`src/rtl/fpmult_arbiter.sv`:
```
// Round-robin sequencer sharing one iterative multiplier among NREQ val/rdy requesters.
// One transaction in flight; the result is routed back to the requester that issued it.
module fpmult_arbiter #(
  parameter int unsigned n    = 32,
  parameter int unsigned d    = 16,
  parameter int unsigned NREQ = 4
) (
  input  logic                         clk,
  input  logic                         reset,
  input  logic [NREQ-1:0]              req_recv_val,
  output logic [NREQ-1:0]              req_recv_rdy,
  input  logic [NREQ*n-1:0]            req_a,
  input  logic [NREQ*n-1:0]            req_b,
  output logic [NREQ-1:0]              req_send_val,
  input  logic [NREQ-1:0]              req_send_rdy,
  output logic [n-1:0]                 req_c,
  output logic                         mult_recv_val,
  input  logic                         mult_recv_rdy,
  output logic [n-1:0]                 mult_a,
  output logic [n-1:0]                 mult_b,
  input  logic                         mult_send_val,
  output logic                         mult_send_rdy,
  input  logic [n-1:0]                 mult_c,
  output logic [$clog2(NREQ)-1:0]      grant_id,
  output logic                         busy
);

  localparam int unsigned IdW = $clog2(NREQ);

  if (NREQ < 2) begin : g_nreq_check
    $error("fpmult_arbiter needs at least two requesters");
  end
  if (d >= n) begin : g_frac_check
    $error("fractional width must be smaller than the data width");
  end

  typedef enum logic [1:0] {StIdle, StIssue, StWait, StResp} state_e;

  state_e         state_q, state_d;
  logic [IdW-1:0] ptr_q, ptr_d;
  logic [IdW-1:0] grant_q, grant_d;
  logic [n-1:0]   a_q, a_d;
  logic [n-1:0]   b_q, b_d;
  logic [n-1:0]   c_q, c_d;

  logic           found;
  logic [IdW-1:0] sel;
  int unsigned    idx;

  // Rotating priority search starting at ptr; wrap by subtraction so any NREQ works.
  always_comb begin
    found = 1'b0;
    sel   = '0;
    idx   = 0;
    for (int unsigned k = 0; k < NREQ; k++) begin
      idx = 32'(ptr_q) + k;
      if (idx >= NREQ) idx = idx - NREQ;
      if (!found && req_recv_val[idx[IdW-1:0]]) begin
        found = 1'b1;
        sel   = idx[IdW-1:0];
      end
    end
  end

  always_comb begin
    state_d       = state_q;
    ptr_d         = ptr_q;
    grant_d       = grant_q;
    a_d           = a_q;
    b_d           = b_q;
    c_d           = c_q;
    req_recv_rdy  = '0;
    req_send_val  = '0;
    mult_recv_val = 1'b0;
    mult_send_rdy = 1'b0;
    case (state_q)
      StIdle: begin
        // Gate with reset so no ready leaks out while the block is held in reset.
        if (found && !reset) begin
          req_recv_rdy[sel] = 1'b1;
          a_d               = req_a[32'(sel) * n +: n];
          b_d               = req_b[32'(sel) * n +: n];
          grant_d           = sel;
          state_d           = StIssue;
        end
      end
      StIssue: begin
        mult_recv_val = 1'b1;
        if (mult_recv_rdy) state_d = StWait;
      end
      StWait: begin
        mult_send_rdy = 1'b1;
        if (mult_send_val) begin
          c_d     = mult_c;
          state_d = StResp;
        end
      end
      StResp: begin
        req_send_val[grant_q] = 1'b1;
        if (req_send_rdy[grant_q]) begin
          ptr_d   = (grant_q == IdW'(NREQ - 1)) ? '0 : grant_q + 1'b1;
          state_d = StIdle;
        end
      end
      default: state_d = StIdle;
    endcase
  end

  always_ff @(posedge clk or posedge reset) begin
    if (reset) begin
      state_q <= StIdle;
      ptr_q   <= '0;
      grant_q <= '0;
      a_q     <= '0;
      b_q     <= '0;
      c_q     <= '0;
    end else begin
      state_q <= state_d;
      ptr_q   <= ptr_d;
      grant_q <= grant_d;
      a_q     <= a_d;
      b_q     <= b_d;
      c_q     <= c_d;
    end
  end

  assign grant_id = grant_q;
  assign busy     = (state_q != StIdle);
  assign mult_a   = a_q;
  assign mult_b   = b_q;
  assign req_c    = c_q;

endmodule

```
`config.mk`:
```
export PLATFORM = asap7
export DESIGN_NAME = fpmult_arbiter
export DESIGN_NICKNAME = d
export VERILOG_FILES = /design/src/rtl/fpmult_arbiter.sv
export SDC_FILE = /design/constraint.sdc
export NUM_CORES = 1
export LEC_CHECK = 0
export BUFFER_PORTS_ARGS = -buffer_cell BUFx4_ASAP7_75t_R
export CORE_UTILIZATION = 53
export CORNER = BC
export CTS_CLUSTER_SIZE = 28
export DETAILED_ROUTE_END_ITERATION = 10
export GPL_TIMING_DRIVEN = 1
export PLACE_DENSITY = 0.89
export SLEW_MARGIN = 25
export SYNTH_ARGS = -nofsm -noshare
export SYNTH_HDL_FRONTEND = slang
export SYNTH_SLANG_ARGS = --single-unit
export TNS_END_PERCENT = 30
```
`constraint.sdc`:
```
# times in ps, capacitances in fF
create_clock -name clk -period 985 [get_ports clk]
set_input_delay 98.5 -clock clk [delete_from_list [all_inputs] [get_ports clk]]
set_output_delay 98.5 -clock clk [all_outputs]
set_load 2 [all_outputs]
```
==> results.sh, run 1 <==
export IMPL_crit_fanout=65
export IMPL_row_count=52
export IMPL_drt_pass1_iterations=4
export IMPL_synth_top_area_cell="DFFASRHQNx1"
export IMPL_max_stage_delay_ps=67
export IMPL_worstSkewPairLatency_ps=52
export IMPL_cts_tree="done"
export IMPL_hpwl_um=2510
export IMPL_min_path_type="reg2reg"
export IMPL_power_leakage_uw=0.0819
export IMPL_cp_data_arrival_time_ps=377
export IMPL_drc=0
export IMPL_hold_start="mult_b[6]"
export IMPL_yosysWarnings=1
export IMPL_pre_cts_slack_ps=499
export IMPL_yosys_register_bits=102
export IMPL_wl_m3_um=1520
export IMPL_diodes=0
export IMPL_vias=10400
export IMPL_r2r_start="state_q[1]"
export IMPL_path_clk_slew_ps=27
export IMPL_h_tree_depth=3
export IMPL_vdd_drop_max_uv=2610
export IMPL_reg2reg_slack_ps=639
export IMPL_setup_viol=0
export IMPL_power_density_nw_per_um2=7950
export IMPL_fillerInstances=989
export IMPL_synth_top_area_share_pct=35.4
export IMPL_die_h_um=16.3
export IMPL_rsz0062_at_grt="false"
export IMPL_wl_m4_um=648
export IMPL_holdPathStages=2
export IMPL_cts_buffer_depth=2
export IMPL_routabilityCongestion=0.579
export IMPL_critical_path_top_delay_family="simple AND/OR/NAND/NOR gates"
export IMPL_worst_pin_slew_ps=199
export IMPL_tns_ps=0
export IMPL_layout_drive_gt1_share_pct=60.6
export IMPL_intPower_uw=758
export IMPL_status="finished clean"
export IMPL_start_kind="input pin"
export IMPL_finalMaxSlewViolations=0
export IMPL_ctsResizeCount=0
export IMPL_grt_pass1_vias=9631
export IMPL_syn2layout_area_growth_pct=41.1
export IMPL_maxCapViolations=0
export IMPL_grt_ovfl_total=0
export IMPL_timing_final_crit_share_pct=48.2
export IMPL_placeableCoreArea_um2=201
export IMPL_synth_area_um2=109
export IMPL_hold_violations=0
export IMPL_grt_max_degree=66
export IMPL_pwr_share_seq_pct=27.3
export IMPL_critPathKind="in2out"
export IMPL_numCtsBuffers=9
export IMPL_critPathBufInv=4
export IMPL_max_slew_margin_pct=37.9
export IMPL_top_layer="M5"
export IMPL_port_buffers=408
export IMPL_r2r_end="mult_b[13]"
export IMPL_io_pins=409
export IMPL_syn_avg_cell_area_um2=0.137
export IMPL_crit_chain="BUFx4 -> OR2x2 -> NAND2x1 -> BUFx3 -> OA21x2 -> OR3x1 -> INVx1 -> BUFx4"
export IMPL_dieWidth_um=16.3
export IMPL_fin_skew_ps=4.40
export IMPL_synth_area_leaders="DFFASRHQNx1, OA211x2, OA21x2"
export IMPL_route_antenna_remaining_nets=0
export IMPL_m2_length_um=967
export IMPL_switching_share_pct=38.1
export IMPL_cts_root_buf="BUFx4"
export IMPL_synthDistinctLibCells=27
export IMPL_die_area_um2=267
export IMPL_ys_flop_type="DFFASRHQNx1"
export IMPL_cp_end_kind="output port"
export IMPL_pwr_share_clk_pct=8.0
export IMPL_wl_per_cell_um=2.58
export IMPL_switchingPower_uw=466
export IMPL_cp_required_ps=887
export IMPL_rr_worst_depth=3
export IMPL_drt_iter0_drc=317
export IMPL_nets=1528
export IMPL_yosysSeqAreaShare_pct=35.4
export IMPL_syn_inst=795
export IMPL_max_clock_freq_ghz=2.11
export IMPL_wl_um=3450
export IMPL_grt_pass1_wl_um=5150
export IMPL_cts_hold_buf=0
export IMPL_cpMaxStageDelayCell="OA21x2"
export IMPL_min_to="mult_b[6]"
export IMPL_grt_usage_pct=15.2
export IMPL_p_comb_share_pct=64.7
export IMPL_initial_core_util_pct=54.3
export IMPL_min_period_ps=475
export IMPL_yosysMostFrequentCell="OA211x2"
export IMPL_synth_common_cells="OA211x2, INVx1, OA21x2, DFFASRHQNx1, BUFx2"
export IMPL_layout_setup_ws_ps=510
export IMPL_critical_path_most_common_cell="BUFx4"
export IMPL_async_flop_share_pct=100
export IMPL_clkSinkCount=102
export IMPL_vias_per_cell=7.74
export IMPL_cts_setup_buffers=0
## placed cells by master, fill, tap and decap left out, drive strengths merged, types with 6 or more instances in the layout
cell	count
OA22	24
NAND2	46
AO32	40
DFFASRHQN	102
OA31	40
BUF	424
AND3	6
AO21	42
INV	113
AO221	25
OA21	104
AND2	7
TIEHI	102
OA211	135
## power groups by stage
stage	Combinational, uW	Clock (uW)	Sequential, uW
after floorplan	595	0	324
after global routing	819	102	338
final	792	97.7	334
after CTS	789	98.6	333
after detailed placement	788	0	338
after global placement	780	0	337
## worst register-to-register path: stages (launching register included)
cell and delay [ps]:
DFFASRHQNx1 79, NAND3x2 97, BUFx3 84, OA31x2 74
## worst max path at each step
stage | from | to | slack, ps | cells past startpoint
4_1_cts | req_recv_val[3] | req_recv_rdy[0] | 505 | 7
3_5_place_dp | req_recv_val[3] | req_recv_rdy[1] | 499 | 8
5_1_grt | req_recv_val[3] | req_recv_rdy[1] | 499 | 8
2_1_floorplan | reset | req_recv_rdy[2] | 443 | 6
3_3_place_gp | req_recv_val[3] | req_recv_rdy[1] | 498 | 8
6_report | req_recv_val[3] | req_recv_rdy[1] | 510 | 8
## state kept, by name (all words and copies together) (netlist names)
signal / cells
ptr_q: 2
req_c: 32
state_q: 2
grant_id: 2
mult_a: 32
mult_b: 32
## metal layers
layer / track usage, % / vias up
M1: - / 3706
M5: 8.10 / 0
M3: 27.7 / 1017
M7: 0 / -
M6: 0 / 0
M4: 8.53 / 253
M2: 31.2 / 5376
## cell type report
cell class	count	area (um2)	area share, %
clock buffer	9	0.919	0.597
clock inverter	7	1.81	1.17
inverter	111	4.90	3.18
multi-input combinational	487	57.9	37.6
sequential	102	38.7	25.1
tap	104	3.03	1.97
tie	102	4.46	2.90
timing repair buffer	415	42.3	27.5
## kinds of logic after synthesis
group / synth area share, %
AOI/OAI and AO/OA: 46.9
other: 0.0401
xor gates and xnor gates: 0.147
DFF: 35.4
and+or+nand+nor: 5.99
buffers and inverters: 11.5
## stage by stage
stage | total power (uW) | cells | utilization (%) | hold WS, ps | instance area (um2)
final | 1220 | 1337 | 76.6 | 49.7 | 154
after detailed placement | 1130 | 1321 | 75.2 | 48.9 | 151
after global routing | 1260 | 1337 | 76.6 | 50.8 | 154
after global placement | 1120 | 1321 | 75.2 | 48.5 | 151
after floorplan | 918 | 896 | - | 51.7 | 113
after CTS | 1220 | 1337 | 76.6 | 49.7 | 154
(Power assumes the default switching activity.)
==> run 2: changes to the inputs <==
Settings changed: CORE_UTILIZATION 53 to 44, PLACE_DENSITY 0.89 to 0.79.
Clock period 985 ps to 410 ps, I/O delays scaled along.
==> run 2 against run 1 <==
Clock power increased by 140%. Routed wire length is 1.9% lower. Sequential share of layout area down 0.25 points. First-iteration DRC count shrank 15%. Cell count is 1.6% higher. Die area increased by 18%. Critical path depth is 2 lower. Count of clock-buffer cells in the layout stayed put. Sequential power is 140% higher. Register-to-register slack worse by 510 ps. Worst hold slack got worse by 45 ps. Critical path type is now reg2out.
==> results.sh, run 2 (synthesis gave the netlist of run 1 again) <==
export IMPL_status="finished clean"
export IMPL_worst_pin_slew_ps=183
export IMPL_wl_per_cell_um=2.49
export IMPL_layout_common_cells="BUFx4, OA211x2, INVx1"
export IMPL_pwr_share_seq_pct=27.1
export IMPL_cts_tree="done"
export IMPL_hpwl_um=2470
export IMPL_r2r_start="ptr_q[0]"
export IMPL_pwr_share_clk_pct=8.2
export IMPL_crit_fanout=43
export IMPL_initial_core_util_pct=44.3
export IMPL_port_buffers=408
export IMPL_vias_per_cell=7.55
export IMPL_numCtsBuffers=9
export IMPL_grt_pass1_wl_um=5090
export IMPL_cts_buffer_depth=2
export IMPL_m2_length_um=1080
export IMPL_start_kind="register"
export IMPL_die_h_um=17.7
export IMPL_setup_viol=0
export IMPL_path_clk_slew_ps=28
export IMPL_grt_ovfl_total=0
export IMPL_holdPathStages=2
export IMPL_power_leakage_uw=0.0831
export IMPL_timing_final_crit_share_pct=76.6
export IMPL_grt_pass1_vias=9613
export IMPL_hold_violations=0
export IMPL_grt_usage_pct=12.6
export IMPL_cts_hold_buf=0
export IMPL_row_count=58
export IMPL_switchingPower_uw=1120
export IMPL_dieWidth_um=17.7
export IMPL_syn2layout_area_growth_pct=42.5
export IMPL_drc=0
export IMPL_clkSinkCount=102
export IMPL_p_comb_share_pct=64.8
export IMPL_drt_pass1_iterations=4
export IMPL_rr_worst_depth=5
export IMPL_min_period_ps=314
export IMPL_power_density_nw_per_um2=18900
export IMPL_min_path_type="in2reg"
export IMPL_cp_data_arrival_time_ps=273
export IMPL_ctsResizeCount=0
export IMPL_worstSkewPairLatency_ps=53
export IMPL_maxCapViolations=0
export IMPL_wl_m3_um=1500
export IMPL_intPower_uw=1820
export IMPL_drt_iter0_drc=270
export IMPL_hold_start="mult_c[10]"
export IMPL_layout_drive_gt1_share_pct=60.9
export IMPL_tns_ps=0
export IMPL_switching_share_pct=38.1
export IMPL_max_clock_freq_ghz=3.18
export IMPL_critPathKind="reg2out"
export IMPL_finalMaxSlewViolations=0
export IMPL_max_slew_margin_pct=42.7
export IMPL_fin_skew_ps=4.42
export IMPL_routabilityCongestion=0.579
export IMPL_cts_root_buf="BUFx4"
export IMPL_route_antenna_remaining_nets=0
export IMPL_vias=10300
export IMPL_h_tree_depth=3
export IMPL_wl_m4_um=488
export IMPL_vdd_drop_max_uv=7500
export IMPL_final_common_cell="BUFx4"
export IMPL_layout_setup_ws_ps=95.8
export IMPL_reg2reg_slack_ps=133
export IMPL_placeableCoreArea_um2=246
export IMPL_cts_setup_buffers=0
export IMPL_r2r_end="mult_b[3]"
export IMPL_cp_required_ps=369
export IMPL_wl_um=3390
export IMPL_grt_max_degree=103
export IMPL_cp_end_kind="output port"
export IMPL_min_to="req_c[10]"
export IMPL_diodes=0
export IMPL_pre_cts_slack_ps=139
export IMPL_fillerInstances=1287
export IMPL_die_area_um2=315
export IMPL_nets=1537
export IMPL_io_pins=409
export IMPL_rsz0062_at_grt="false"
==> run 2: cell count changes in the layout (fill, tap and decap cells not counted), sizes merged <==
cell / change
BUF: +9
==> run 2: final cells by class <==
class	instances	area (um2)	share of cell area, %
Clock inverter	7	1.90	1.22
Timing Repair Buffer	424	43.4	27.9
Sequential cell	102	38.7	24.9
Multi-Input combinational cell	487	57.9	37.2
Tap cell	116	3.38	2.18
Clock buffer	9	0.919	0.591
Inverter	111	4.90	3.15
Tie cell	102	4.46	2.87
==> run 2: power by group through the flow <==
stage                     registers, uW  logic (uW)  clock network, uW
final                               795        1900                239
after global routing                806        1970                253
after CTS                           796        1910                242
after detailed placement            809        1900                  0
after global placement              806        1890                  0
after floorplan                     775        1430                  0
==> run 2: metrics by stage <==
step                      cell area [um2]  utilization [%]  hold WS, ps  power [uW]  instances
after floorplan                       114                -         45.9        2200        896
after global placement                152             61.9         48.3        2700       1341
final                                 155             63.2         4.39        2940       1358
after CTS                             155             63.0         2.46        2940       1357
after global routing                  155             63.2        0.152        3030       1358
after detailed placement              152             61.9         49.0        2710       1341
==> run 2: critical path, cell delays in order (launching register included) <==
cell and delay, ps:
DFFASRHQNx1 66, OAI21x1 13, AO221x1 27, OA21x2 48, OR3x1 34, INVx1 9, BUFx4 19
==> run 2: per-layer routing <==
layer	GRT usage, %	part of all wire (%)	vias up
M1	-	-	3724
M2	26.4	32	5351
M3	22.8	44	917
M4	6.14	14	258
M5	7.05	9.1	2
M6	0	0	0
M7	0	0	-
==> run 2: worst max-delay path by stage <==
| stage | startpoint | to | slack, ps | depth (start not counted) |
|---|---|---|---|---|
| after floorplan | reset | req_recv_rdy[2] | 99 | 6 |
| after global placement | state_q[1] | req_c[0] | 144 | 5 |
| after detailed placement | state_q[1] | req_c[31] | 139 | 5 |
| after CTS | ptr_q[1] | req_recv_rdy[1] | 94 | 6 |
| after global routing | ptr_q[1] | req_recv_rdy[1] | 86 | 6 |
| final | ptr_q[1] | req_recv_rdy[1] | 96 | 6 |
